===== src/rtl/ifetch_queue_pkg.sv =====
// Shared definitions for the instruction-fetch queue: default widths,
// fetch FSM state encodings and a small sizing helper.
package ifetch_queue_pkg;

    localparam int IFQ_ADDR_W = 6;
    localparam int IFQ_DATA_W = 32;
    localparam int IFQ_DEPTH  = 4;

    typedef enum logic [1:0] {
        S_FETCH = 2'd0,
        S_STALL = 2'd1,
        S_DRAIN = 2'd2
    } fetch_state_t;

    // Occupancy counters need one extra bit so that "full" (== depth) fits.
    function automatic int count_width(input int depth);
        return $clog2(depth) + 1;
    endfunction

endpackage


===== src/rtl/ifetch_queue_sync_fifo.sv =====
// Generic synchronous FIFO with flush and an occupancy count. Storage is
// cleared by reset only; flush just rewinds the pointers. The head entry is
// presented combinationally on pop_data.
module sync_fifo #(
    parameter int WIDTH = 38,
    parameter int DEPTH = 4
) (
    input  logic                     clk,
    input  logic                     rst,
    input  logic                     flush,
    input  logic                     push,
    input  logic [WIDTH-1:0]         push_data,
    input  logic                     pop,
    output logic [WIDTH-1:0]         pop_data,
    output logic                     empty,
    output logic [$clog2(DEPTH):0]   count
);

    localparam int PTR_W = $clog2(DEPTH);
    localparam int CNT_W = PTR_W + 1;

    logic [WIDTH-1:0] mem [DEPTH];
    logic [PTR_W-1:0] wr_ptr;
    logic [PTR_W-1:0] rd_ptr;
    logic             do_push;
    logic             do_pop;

    assign empty    = (count == '0);
    assign do_pop   = pop && !empty;
    assign do_push  = push && ((count != CNT_W'(DEPTH)) || do_pop);
    assign pop_data = mem[rd_ptr];

    // Pointer, count and storage update; flush empties without touching storage.
    always_ff @(posedge clk) begin
        if (!rst) begin
            for (int i = 0; i < DEPTH; i++) begin
                mem[i] <= '0;
            end
            wr_ptr <= '0;
            rd_ptr <= '0;
            count  <= '0;
        end else if (flush) begin
            wr_ptr <= '0;
            rd_ptr <= '0;
            count  <= '0;
        end else begin
            if (do_push) begin
                mem[wr_ptr] <= push_data;
                wr_ptr      <= wr_ptr + PTR_W'(1);
            end
            if (do_pop) begin
                rd_ptr <= rd_ptr + PTR_W'(1);
            end
            if (do_push && !do_pop) begin
                count <= count + CNT_W'(1);
            end else if (do_pop && !do_push) begin
                count <= count - CNT_W'(1);
            end
        end
    end

endmodule


===== src/rtl/ifetch_queue.sv =====
// Instruction-fetch stage: owns the fetch pointer, issues one request at a
// time to instruction memory, and buffers returned {instr, addr} pairs for
// decode. A redirect flushes the buffer; a request already in flight at the
// time of a redirect is allowed to complete and its word is thrown away.
module ifetch_queue
    import ifetch_queue_pkg::*;
#(
    parameter int ADDR_W = IFQ_ADDR_W,
    parameter int DATA_W = IFQ_DATA_W,
    parameter int DEPTH  = IFQ_DEPTH
) (
    input  logic              clk,
    input  logic              rst,
    input  logic              redirect_valid,
    input  logic [ADDR_W-1:0] redirect_addr,
    output logic              mem_req,
    output logic [ADDR_W-1:0] mem_addr,
    input  logic              mem_ack,
    input  logic [DATA_W-1:0] mem_rdata,
    output logic              instr_valid,
    input  logic              instr_ready,
    output logic [DATA_W-1:0] instr_data,
    output logic [ADDR_W-1:0] instr_addr
);

    localparam int CNT_W   = count_width(DEPTH);
    localparam int ENTRY_W = DATA_W + ADDR_W;

    fetch_state_t       state;
    fetch_state_t       state_next;
    logic [ADDR_W-1:0]  fetch_ptr;
    logic [ADDR_W-1:0]  fetch_ptr_next;
    logic               req;
    logic               req_next;
    logic [ADDR_W-1:0]  req_addr;
    logic [ADDR_W-1:0]  req_addr_next;
    logic [CNT_W-1:0]   fifo_count;
    logic [CNT_W-1:0]   count_next;
    logic               fifo_empty;
    logic [ENTRY_W-1:0] head;
    logic               ack_hit;
    logic               still_pending;
    logic               discard;
    logic               push;
    logic               pop;

    // A redirect hides the head so decode cannot consume a word being flushed.
    assign instr_valid   = !fifo_empty && !redirect_valid;
    assign pop           = instr_valid && instr_ready;
    assign ack_hit       = req && mem_ack;
    assign still_pending = req && !mem_ack;
    assign discard       = redirect_valid || (state == S_DRAIN);
    assign push          = ack_hit && !discard;

    assign mem_req                  = req;
    assign mem_addr                 = req_addr;
    assign {instr_data, instr_addr} = head;

    sync_fifo #(
        .WIDTH (ENTRY_W),
        .DEPTH (DEPTH)
    ) u_fifo (
        .clk       (clk),
        .rst       (rst),
        .flush     (redirect_valid),
        .push      (push),
        .push_data ({mem_rdata, req_addr}),
        .pop       (pop),
        .pop_data  (head),
        .empty     (fifo_empty),
        .count     (fifo_count)
    );

    // Predict next-cycle occupancy so a new request is only issued into a free slot.
    always_comb begin
        count_next = fifo_count;
        if (redirect_valid) begin
            count_next = '0;
        end else if (push && !pop) begin
            count_next = fifo_count + CNT_W'(1);
        end else if (pop && !push) begin
            count_next = fifo_count - CNT_W'(1);
        end
    end

    // Fetch FSM next state, fetch pointer and the next request to present.
    always_comb begin
        state_next     = state;
        fetch_ptr_next = fetch_ptr;
        req_next       = 1'b0;
        req_addr_next  = req_addr;

        if (redirect_valid) begin
            fetch_ptr_next = redirect_addr;
        end else if (ack_hit && (state != S_DRAIN)) begin
            fetch_ptr_next = fetch_ptr + ADDR_W'(1);
        end

        case (state)
            S_DRAIN: begin
                if (ack_hit) begin
                    state_next = S_FETCH;
                end
            end
            default: begin
                if (redirect_valid && still_pending) begin
                    state_next = S_DRAIN;
                end else if (!still_pending && (count_next >= CNT_W'(DEPTH))) begin
                    state_next = S_STALL;
                end else begin
                    state_next = S_FETCH;
                end
            end
        endcase

        if (still_pending) begin
            req_next = 1'b1;
        end else if (state_next == S_FETCH) begin
            req_next      = 1'b1;
            req_addr_next = fetch_ptr_next;
        end
    end

    // FSM state register.
    always_ff @(posedge clk) begin
        if (!rst) begin
            state <= S_FETCH;
        end else begin
            state <= state_next;
        end
    end

    // Fetch pointer and the held request; a reset abandons any request in flight.
    always_ff @(posedge clk) begin
        if (!rst) begin
            fetch_ptr <= '0;
            req       <= 1'b0;
            req_addr  <= '0;
        end else begin
            fetch_ptr <= fetch_ptr_next;
            req       <= req_next;
            req_addr  <= req_addr_next;
        end
    end

endmodule

===== config.mk =====
export PLATFORM = ihp-sg13g2
export DESIGN_NAME = ifetch_queue
export DESIGN_NICKNAME = d
export VERILOG_FILES = /design/src/rtl/ifetch_queue_pkg.sv /design/src/rtl/ifetch_queue_sync_fifo.sv /design/src/rtl/ifetch_queue.sv
export SDC_FILE = /design/constraint.sdc
export NUM_CORES = 1
export LEC_CHECK = 0
export BUFFER_PORTS_ARGS = -buffer_cell sg13g2_buf_2
export CAP_MARGIN = 20
export CORE_ASPECT_RATIO = 0.7
export CORE_MARGIN = 24
export CORE_UTILIZATION = 30
export CTS_CLUSTER_SIZE = 6
export DETAILED_ROUTE_END_ITERATION = 10
export HOLD_SLACK_MARGIN = 0.06
export PLACE_DENSITY = 0.49
export SLEW_MARGIN = 20
export SYNTH_ARGS = -nofsm -noshare
export SYNTH_HDL_FRONTEND = slang
export SYNTH_HIERARCHICAL = 1
export SYNTH_SLANG_ARGS = --single-unit

===== constraint.sdc =====
create_clock -name clk -period 4.6 [get_ports clk]
set_input_delay 0.23 -clock clk [delete_from_list [all_inputs] [get_ports clk]]
set_output_delay 0.23 -clock clk [all_outputs]
set_load 0.03 [all_outputs]

==> results.py, run 1 <==
metrics = {
    "clocking": {
        "cts_sinks": 176,
        "clockBufferDepth": 3,
        "ctsHoldBuffers": 0,
        "cts_tree": "done",
        "cts_resized": 0,
        "clk_pin_slew_ns": 0.02,
        "cts_setup_buffers": 0,
        "htreeDepth": 5,
        "numCtsBuffers": 49,
        "insertion_delay_ns": 0.29,
        "cts-root-buf": "buf_16",
    },
    "floorplanning": {
        "die_w_um": 327.1,
        "die_area_um2": 79590,
        "num_rows": 51,
        "taps": 0,
        "ios": 89,
        "core_area_um2": 53760,
        "initial_core_util": 0.3042,
        "die_h_um": 243.4,
    },
    "min_path": {
        "hp-start": "mem_rdata[7]",
        "hp-class": "in2reg",
        "hold_depth": 3,
        "holdPathEnd": "u_fifo/mem[3][13]$_DFFE_PP_",
    },
    "detailed_routing": {
        "ant_nets": 0,
        "wl_per_cell_um": 30.28,
        "first_pass_iters": 4,
        "vias": 6612,
        "drc_errors": 0,
        "drt_iter0_markers": 217,
        "wl_mm": 34.58,
        "routed_via_density": 5.790,
    },
    "logic_synthesis": {
        "synth-main-ff-cell": "dfrbpq_1",
        "postSynthAreaPerCell_um2": 20.57,
        "synthCells": 795,
        "synth_seq_cells": 176,
        "synth_seq_area_share": 0.5272,
        "ys_types": 35,
        "synthesis.area_um2": 16360,
        "yosysWarningCount": 4,
    },
    "worst_setup_path": {
        "worst_setup_path_start_kind": "flip-flop",
        "r2r-start": "u_fifo/count[0]$_SDFFE_PP0P_",
        "crit_type": "reg2reg",
        "r2r_end": "u_fifo/mem[1][21]$_SDFFCE_PN0P_",
        "cpPeakStageDelay_ns": 0.39,
        "cp-end-kind": "flip-flop",
        "slowest_stage": "nor2_1",
        "crit_top_cell": "buf_1",
        "cp.arrival_ns": 2.43,
        "required_ns": 4.76,
        "reg2reg_slack_ns": 2.32,
        "path_cells": "nor3_1, nor2_2, and2_1, nand2b_1, nor2_1, buf_1, buf_1, buf_1, buf_1, o21ai_1, a21oi_1",
        "reg2regPathDepth": 11,
        "path_max_fanout": 8,
    },
    "power_and_ir_drop": {
        "seq_power_share": 0.481,
        "intPower_mw": 3.689,
        "power_density_nw_per_um2": 213.1,
        "switching_power_mw": 0.6881,
        "clkPwrFrac": 0.493,
        "switching_share": 0.1571,
        "leakage_nw": 2195,
        "peakVddDrop_v": 0.001918,
        "power_frac_comb": 0.026,
    },
    "timing": {
        "hold_viol": 0,
        "fin_crit_sh": 0.4954,
        "clock_skew_ns": 0.002588,
        "tightest_slew_ns": 0.5259,
        "finalSetupTns_ns": 0,
        "fanout_violations": 1,
        "rsz0062_at_grt": "no",
        "fmax_mhz": 438.9,
        "layout_min_cycle_time_ns": 2.279,
        "max_slew_margin": 0.7903,
        "setup-violations-final": 0,
        "timing.final.ws_setup_ns": 2.321,
        "finalMaxSlewViolations": 0,
    },
    "final_layout": {
        "nets": 1171,
        "fillers": 3327,
        "layout_common_cells": "dfrbpq_1 (176), tiehi (176), buf_1 (97)",
        "drive_gt1_frac": 0.1243,
        "syn2layout_area_growth_pct": 25.67,
        "diodes": 0,
        "fin_cells": 1142,
    },
    "run": {
        "drv_cap": 0,
    },
    "status": {
        "status": "finished, violations left",
        "violations": "fanout limit",
    },
    "placed_design": {
        "place_ws_ns": 2.324,
        "dp_cells": 1077,
        "hpwl_mm": 25.87,
        "port_buffers": 88,
        "place_congestion": 0.5027,
    },
    "global_route": {
        "grt_usage": 0.05748,
        "overflow": 0,
        "grt_max_degree": 17,
        "grt_antenna_before_repair": 0,
        "grt_pass1_wl_mm": 52.41,
        "grt_pass1_vias": 7278,
    },
}
==> worst max-delay path by stage <==
stage,startpoint,endpoint,slack [ns],depth (start not counted)
4_1_cts,u_fifo/count[0]$_SDFFE_PP0P_,u_fifo/mem[1][20]$_SDFFCE_PN0P_,2.33,11
3_5_place_dp,redirect_valid,u_fifo/mem[0][33]$_SDFFCE_PN0P_,2.32,9
6_report,u_fifo/count[0]$_SDFFE_PP0P_,u_fifo/mem[1][21]$_SDFFCE_PN0P_,2.32,11
2_1_floorplan,u_fifo/count[0]$_SDFFE_PP0P_,u_fifo/mem[2][17]$_SDFFCE_PN0P_,2.89,12
3_3_place_gp,u_fifo/count[0]$_SDFFE_PP0P_,u_fifo/mem[1][22]$_SDFFCE_PN0P_,2.38,11
5_1_grt,u_fifo/count[0]$_SDFFE_PP0P_,u_fifo/mem[1][21]$_SDFFCE_PN0P_,2.15,11
==> per-layer routing <==
layer   up-vias  wire (um)  global-route usage  share of wire
Metal2     3049      17090              0.1258           0.49
Metal4        0        100                   0         0.0029
Metal1     3528          -                   -              -
Metal5        -          0                   0              0
Metal3       35      17390              0.1058           0.50
==> layout make-up <==
cell class                      instances  area [um^2]  share of cell area
Clock buffer                           49         2223              0.1081
Tie cell                              176         1277             0.06215
Clock inverter                         16        87.09            0.004237
Multi-Input combinational cell        533         6800              0.3309
Sequential cell                       176         8622              0.4195
Inverter                                6        32.66            0.001589
Timing Repair Buffer                  186         1511             0.07353
==> through the flow <==
stage	area (um^2)	util	total power, mW	hold slack [ns]
after floorplan	17620	-	2.187	0.2849
after global placement	18240	0.3393	2.236	0.2986
after detailed placement	18240	0.3393	2.236	0.3000
after CTS	20550	0.3823	4.400	0.1097
after global routing	20550	0.3823	4.485	0.1205
final	20550	0.3823	4.379	0.1436
==> state kept, by name, indices dropped and copies added (netlist names), named ones only <==
signal / flops
mem_addr: 6
fetch_ptr: 6
state: 2
u_fifo/mem: 152
u_fifo/count: 3
u_fifo/wr_ptr: 2
u_fifo/rd_ptr: 2
mem_req: 1
==> worst max-delay path: cells and delay by family (launching register included) <==
kind                   cells  cell delay, ns
flip-flops                 1            0.20
AND/OR/NAND/NOR            5            0.92
AO/OA/AOI/OAI              2            0.20
buffers and inverters      4            0.84
==> power groups by stage <==
stage	clock network [mW]	registers [mW]	logic [mW]
2_1_floorplan	0	2.12	0.0665
3_3_place_gp	0	2.12	0.116
3_5_place_dp	0	2.12	0.116
4_1_cts	2.18	2.11	0.116
5_1_grt	2.25	2.11	0.130
6_report	2.16	2.11	0.116
==> synth_stat cells, types with 2 or more instances <==
cell | number | area share
and2_1 | 93 | 0.052
nand4_1 | 2 | 0.0013
nor2_1 | 7 | 0.0031
o21ai_1 | 88 | 0.049
buf_2 | 24 | 0.013
buf_16 | 3 | 0.0083
nand2_1 | 8 | 0.0036
xor2_1 | 5 | 0.0044
or2_1 | 2 | 0.0011
inv_1 | 6 | 0.0020
nand2b_1 | 6 | 0.0033
nand3b_1 | 3 | 0.0023
buf_1 | 40 | 0.018
dfrbpq_1 | 176 | 0.53
tiehi | 2 | 0.00089
nor2b_1 | 9 | 0.0050
xnor2_1 | 5 | 0.0044
a21oi_1 | 83 | 0.046
nand3_1 | 84 | 0.047
mux4_1 | 38 | 0.089
buf_4 | 2 | 0.0018
mux2_1 | 84 | 0.093
and3_1 | 2 | 0.0016
buf_8 | 9 | 0.013
nor3_1 | 4 | 0.0022
==> kinds of logic (layout without fill, tap and decap cells) <==
kind of cell,Yosys count,in the layout,synth area share
flops,176,176,0.5272
mux,122,122,0.1817
xor+xnor,10,10,0.008875
compound gates,173,173,0.09652
buf+inv,84,257,0.05613
other cells,2,176,0.0008875
simple gates,228,228,0.1287
Note: power is estimated with default switching activity, not from simulation.
==> inputs of run 2 (changes only) <==
==> constraint.sdc (replaced) <==
create_clock -name clk -period 2.2 [get_ports clk]
set_input_delay 0.11 -clock clk [delete_from_list [all_inputs] [get_ports clk]]
set_output_delay 0.11 -clock clk [all_outputs]
set_load 0.03 [all_outputs]
==> run 2 against run 1 <==
Net effect:
- the run still ends with fanout limit unresolved
- critical path depth decreased by 2
- hold slack worse by 0.051 ns
- clock skew rose by 0.0033 ns
- maximum frequency up 17%
- global-route usage is 0.14 points higher
- via count up 1.5%
- first-iteration DRC count is 19% lower
- sequential power is 110% higher
- register-to-register slack worse by 2.1 ns
- critical path type unchanged
- largest power group unchanged
==> results.py, run 2 (synthesis results as in run 1) <==
metrics = {
    "run": {
        "drv_cap": 0,
    },
    "worst_setup_path": {
        "crit_type": "reg2reg",
        "r2r-start": "u_fifo/count[0]$_SDFFE_PP0P_",
        "cp.arrival_ns": 2.12,
        "cp-end-kind": "flip-flop",
        "cp-endpoint": "u_fifo/mem[0][1]$_SDFFCE_PN0P_",
        "worst_setup_path_start_kind": "flip-flop",
        "crit_path_start": "u_fifo/count[0]$_SDFFE_PP0P_",
        "reg2reg_slack_ns": 0.25,
        "path_max_fanout": 8,
        "reg2regPathDepth": 9,
        "required_ns": 2.37,
        "r2r_end": "u_fifo/mem[0][1]$_SDFFCE_PN0P_",
    },
    "timing": {
        "fin_crit_sh": 0.8870,
        "hold_viol": 0,
        "max_slew_margin": 0.8013,
        "clock_skew_ns": 0.005911,
        "fanout_violations": 1,
        "setup-violations-final": 0,
        "layout_min_cycle_time_ns": 1.952,
        "fmax_mhz": 512.4,
        "tightest_slew_ns": 0.4983,
        "finalSetupTns_ns": 0,
        "rsz0062_at_grt": "no",
        "finalMaxSlewViolations": 0,
    },
    "global_route": {
        "grt_max_degree": 17,
        "grt_antenna_before_repair": 0,
        "overflow": 0,
        "grt_usage": 0.05889,
        "grt_pass1_vias": 7496,
        "grt_pass1_wl_mm": 53.47,
    },
    "power_and_ir_drop": {
        "switching_power_mw": 1.463,
        "peakVddDrop_v": 0.006473,
        "clkPwrFrac": 0.491,
        "switching_share": 0.1587,
        "seq_power_share": 0.478,
        "intPower_mw": 7.751,
        "leakage_nw": 2163,
        "power_density_nw_per_um2": 432.4,
        "power_frac_comb": 0.031,
    },
    "clocking": {
        "htreeDepth": 5,
        "insertion_delay_ns": 0.29,
        "clk_pin_slew_ns": 0.02,
        "cts-root-buf": "buf_16",
        "cts_sinks": 176,
        "clockBufferDepth": 3,
        "cts_setup_buffers": 0,
        "numCtsBuffers": 49,
        "cts_tree": "done",
        "cts_resized": 0,
    },
    "floorplanning": {
        "die_h_um": 243.4,
        "core_area_um2": 53760,
        "num_rows": 51,
        "die_area_um2": 79590,
        "initial_core_util": 0.3042,
        "die_w_um": 327.1,
        "taps": 0,
        "ios": 89,
    },
    "status": {
        "violations": "fanout limit",
        "status": "finished, violations left",
    },
    "final_layout": {
        "fin_util": 0.3964,
        "fin_cells": 1191,
        "finalInstanceArea_um2": 21310,
        "diodes": 0,
        "syn2layout_area_growth_pct": 30.31,
        "ff_latch_area_um2": 8622,
        "multi_input_area_um2": 6800,
        "fillers": 3284,
        "largest_reg_flops": 152,
        "largest_register": "u_fifo/mem",
        "drive_gt1_frac": 0.1343,
        "layout_common_cells": "dfrbpq_1 (176), tiehi (176), buf_2 (104)",
        "nets": 1220,
    },
    "detailed_routing": {
        "wl_metal3_mm": 18.16,
        "drc_errors": 0,
        "metal2Wirelength_mm": 17.01,
        "wl_metal4_um": 113,
        "wl_per_cell_um": 29.62,
        "drt_iter0_markers": 176,
        "routed_via_density": 5.637,
        "first_pass_iters": 4,
        "wl_mm": 35.28,
        "ant_nets": 0,
        "vias": 6714,
    },
    "placed_design": {
        "place_area_um2": 18370,
        "hpwl_mm": 26.27,
        "dp_cells": 1087,
        "place_congestion": 0.5052,
        "port_buffers": 88,
    },
    "min_path": {
        "hp-class": "in2reg",
    },
}
[run 2: metal layers]
metal | vias to the layer above | part of all wire | global-route usage
Metal5 | - | 0 | 0
Metal4 | 0 | 0.0032 | 0
Metal3 | 26 | 0.51 | 0.1111
Metal2 | 3069 | 0.48 | 0.1254
Metal1 | 3619 | - | -
[run 2: power groups by stage]
stage	Clock [mW]	Sequential, mW	Combinational [mW]
final	4.53	4.40	0.284
after global routing	4.72	4.40	0.316
after CTS	4.58	4.40	0.286
after detailed placement	0	4.43	0.241
after global placement	0	4.43	0.242
after floorplan	0	4.43	0.139
[run 2: how the worst min path moves through the flow]
stage,slack [ns],from,endpoint,cells past startpoint
3_5_place_dp,0.30,u_fifo/mem[3][29]$_DFFE_PP_,u_fifo/mem[3][29]$_DFFE_PP_,2
2_1_floorplan,0.21,rst,fetch_ptr[0]$_SDFF_PN0_,1
3_3_place_gp,0.30,u_fifo/mem[1][31]$_SDFFCE_PN0P_,u_fifo/mem[1][31]$_SDFFCE_PN0P_,2
5_1_grt,0.08,redirect_addr[1],fetch_ptr[1]$_SDFF_PN0_,4
6_report,0.09,redirect_addr[1],fetch_ptr[1]$_SDFF_PN0_,4
4_1_cts,0.07,redirect_addr[1],fetch_ptr[1]$_SDFF_PN0_,4
[run 2: layout make-up]
| class | instances | share of cell area |
|---|---|---|
| flip-flops and latches | 176 | 0.4046 |
| inverters | 6 | 0.001532 |
| repair buffers | 235 | 0.1065 |
| tie cells | 176 | 0.05994 |
| multi-input cells | 533 | 0.3191 |
| clock buffers | 49 | 0.1043 |
| clock inverters | 16 | 0.004087 |
[run 2: critical path, cell delays in order (launching register included)]
cell and delay (ns):
dfrbpq_1 0.20, nor3_1 0.09, nor2_2 0.09, and2_1 0.11
nand2b_1 0.09, o21ai_1 0.16, nor4_2 0.45, buf_4 0.28
buf_2 0.17, mux2_1 0.19
[run 2: per-stage QoR]
step / hold WS (ns) / power [mW] / worst slack [ns]
after floorplan: 0.2059 / 4.572 / 0.4943
after global placement: 0.2967 / 4.676 / 0.2704
after detailed placement: 0.2999 / 4.675 / 0.1979
after CTS: 0.06631 / 9.265 / 0.1870
after global routing: 0.07545 / 9.436 / 0.07821
final: 0.09252 / 9.215 / 0.2485
[run 2: repair_timing]
action / in CTS / in global routing
hold buffers: 39 / 0
endpoints found under the hold margin: 133 / 0
endpoints found under the setup margin: 0 / 0
==> inputs of run 3 (changes only) <==
--- a/config.mk
+++ b/config.mk
@@ -7,7 +7,7 @@
 export LEC_CHECK = 0
 export BUFFER_PORTS_ARGS = -buffer_cell sg13g2_buf_2
 export CAP_MARGIN = 20
-export CORE_ASPECT_RATIO = 0.7
+export CORE_ASPECT_RATIO = 1.5
 export CORE_MARGIN = 24
 export CORE_UTILIZATION = 30
 export CTS_CLUSTER_SIZE = 6
==> run 3 against run 2 <==
Net effect:
- the flow still finishes with violations (fanout limit)
- combinational power about the same
- via count up 0.97%
- critical path depth down 1
- sequential share of layout area about the same
- utilization down 0.17 points
- cell count unchanged
- die area up 0.13%
- clock power about the same
- clock-buffer cell count unchanged
- sequential power about the same
- worst setup slack better by 0.15 ns
- critical endpoint is now u_fifo/mem[2][29]$_SDFFCE_PN0P_
- largest cell class unchanged
- largest power group unchanged
==> results.py, run 3 (synthesis results as in run 1) <==
metrics = {
    "final_layout": {
        "drive_gt1_frac": 0.1327,
        "layout_common_cells": "dfrbpq_1 (176), tiehi (176), buf_2 (101)",
        "nets": 1220,
        "fin_util": 0.3947,
        "diodes": 0,
        "syn2layout_area_growth_pct": 30.37,
        "largest_register": "u_fifo/mem",
        "largest_reg_flops": 152,
    },
    "worst_setup_path": {
        "r2r_end": "u_fifo/mem[2][29]$_SDFFCE_PN0P_",
        "cp.arrival_ns": 1.98,
        "crit_type": "reg2reg",
        "required_ns": 2.38,
        "reg2regPathDepth": 8,
        "path_max_fanout": 8,
        "cp-end-kind": "flip-flop",
        "slowest_stage": "or4_1",
        "reg2reg_slack_ns": 0.40,
        "r2r-start": "u_fifo/count[0]$_SDFFE_PP0P_",
        "path_cells": "nor3_1, nor2_2, and2_1, nand2b_1, o21ai_1, or4_1, buf_1, mux2_1",
        "worst_setup_path_start_kind": "flip-flop",
        "cpPeakStageDelay_ns": 0.29,
    },
    "placed_design": {
        "port_buffers": 88,
        "place_congestion": 0.4882,
        "hpwl_mm": 26.62,
    },
    "timing": {
        "setup-violations-final": 0,
        "max_slew_margin": 0.8242,
        "holdWs_ns": 0.1084,
        "finalMaxSlewViolations": 0,
        "finalSetupTns_ns": 0,
        "fmax_mhz": 554.4,
        "rsz0062_at_grt": "no",
        "layout_min_cycle_time_ns": 1.804,
        "tightest_slew_ns": 0.4408,
        "hold_viol": 0,
        "fin_crit_sh": 0.8198,
        "fanout_violations": 1,
        "clock_skew_ns": 0.009571,
    },
    "detailed_routing": {
        "metal2Wirelength_mm": 19.82,
        "wl_metal3_mm": 14.88,
        "vias": 6779,
        "drt_iter0_markers": 220,
        "routed_via_density": 5.692,
        "wl_metal4_um": 282,
        "wl_mm": 35.00,
        "drc_errors": 0,
        "wl_per_cell_um": 29.38,
        "first_pass_iters": 4,
        "ant_nets": 0,
    },
    "min_path": {
        "hold_depth": 4,
        "holdPathEnd": "mem_req$_SDFF_PN0_",
        "hp-class": "in2reg",
        "hp-start": "mem_ack",
    },
    "global_route": {
        "grt_pass1_vias": 7285,
        "overflow": 0,
        "grt_pass1_wl_mm": 52.47,
        "grt_max_degree": 17,
        "grt_usage": 0.05848,
        "grt_antenna_before_repair": 0,
    },
    "clocking": {
        "clockBufferDepth": 3,
        "numCtsBuffers": 49,
        "cts_sinks": 176,
        "clk_pin_slew_ns": 0.02,
        "insertion_delay_ns": 0.30,
        "cts_tree": "done",
        "cts-root-buf": "buf_16",
        "cts_resized": 0,
        "htreeDepth": 5,
    },
    "power_and_ir_drop": {
        "power_frac_comb": 0.031,
        "peakVddDrop_v": 0.01095,
        "intPower_mw": 7.750,
        "power_density_nw_per_um2": 431.2,
        "switching_share": 0.1569,
        "switching_power_mw": 1.442,
        "seq_power_share": 0.479,
        "leakage_nw": 2166,
        "clkPwrFrac": 0.490,
    },
    "floorplanning": {
        "num_rows": 75,
        "taps": 0,
        "die_area_um2": 79700,
        "initial_core_util": 0.3027,
        "die_h_um": 334.0,
        "core_area_um2": 54020,
        "ios": 89,
        "die_w_um": 238.6,
    },
    "status": {
        "status": "finished, violations left",
        "violations": "fanout limit",
    },
    "run": {
        "drv_cap": 0,
    },
}
-- run 3: changes by cell type in the layout (fill, tap and decap cells not counted) --
cell   previous run  this run
buf_1            89        91
buf_8             0         1
buf_2           104       101
-- run 3: critical path, delay by kind of cell (launching register included) --
| kind | cells | cell delay [ns] |
|---|---|---|
| AND/OR/NAND/NOR | 5 | 0.78 |
| buffers and inverters | 1 | 0.27 |
| AO/OA/AOI/OAI | 1 | 0.23 |
| multiplexers | 1 | 0.21 |
| flip-flops | 1 | 0.18 |
-- run 3: worst max path at each step --
stage,start,end,slack (ns),cells after the start
after floorplan,u_fifo/count[0]$_SDFFE_PP0P_,u_fifo/mem[2][17]$_SDFFCE_PN0P_,0.49,12
after global placement,u_fifo/count[0]$_SDFFE_PP0P_,u_fifo/mem[2][0]$_SDFFCE_PN0P_,0.43,9
after detailed placement,u_fifo/count[0]$_SDFFE_PP0P_,u_fifo/mem[2][36]$_SDFFCE_PN0P_,0.35,8
after CTS,u_fifo/count[0]$_SDFFE_PP0P_,u_fifo/mem[2][29]$_SDFFCE_PN0P_,0.36,8
after global routing,u_fifo/count[0]$_SDFFE_PP0P_,u_fifo/mem[2][10]$_SDFFCE_PN0P_,0.18,8
final,u_fifo/count[0]$_SDFFE_PP0P_,u_fifo/mem[2][29]$_SDFFCE_PN0P_,0.40,8
-- run 3: routing by layer --
metal | share of wire | vias up | GRT usage
Metal1 | - | 3639 | -
Metal2 | 0.57 | 3069 | 0.1507
Metal3 | 0.43 | 69 | 0.08971
Metal4 | 0.0081 | 2 | 0
Metal5 | 0.00014 | - | 0
-- run 3: final cells by class --
class	instances	area (um^2)
sequential	176	8622
fill	3367	32700
timing repair buffer	235	2281
clock inverter	16	87.09
multi-input combinational	533	6800
inverter	6	32.66
tie	176	1277
clock buffer	49	2223
-- run 3: timing repair --
action,4_1_cts,5_1_grt
hold buffers,39,0
setup buffers,0,0
hold endpoints to repair,137,0
-- run 3: power by group through the flow --
stage	Sequential (mW)	Clock (mW)	Combinational, mW
after global placement	4.43	0	0.240
after floorplan	4.43	0	0.139
after global routing	4.40	4.72	0.314
final	4.40	4.51	0.283
after CTS	4.40	4.57	0.285
after detailed placement	4.43	0	0.240
-- run 3: per-stage QoR --
| step | worst slack [ns] | power [mW] | cells | cell area (um^2) |
|---|---|---|---|---|
| floorplan | 0.4943 | 4.572 | 969 | 17620 |
| global placement | 0.4289 | 4.675 | 1087 | 18380 |
| detailed placement | 0.3536 | 4.674 | 1087 | 18380 |
| CTS | 0.3623 | 9.254 | 1191 | 21320 |
| global route | 0.1832 | 9.438 | 1191 | 21320 |
| finish | 0.3964 | 9.194 | 1191 | 21320 |
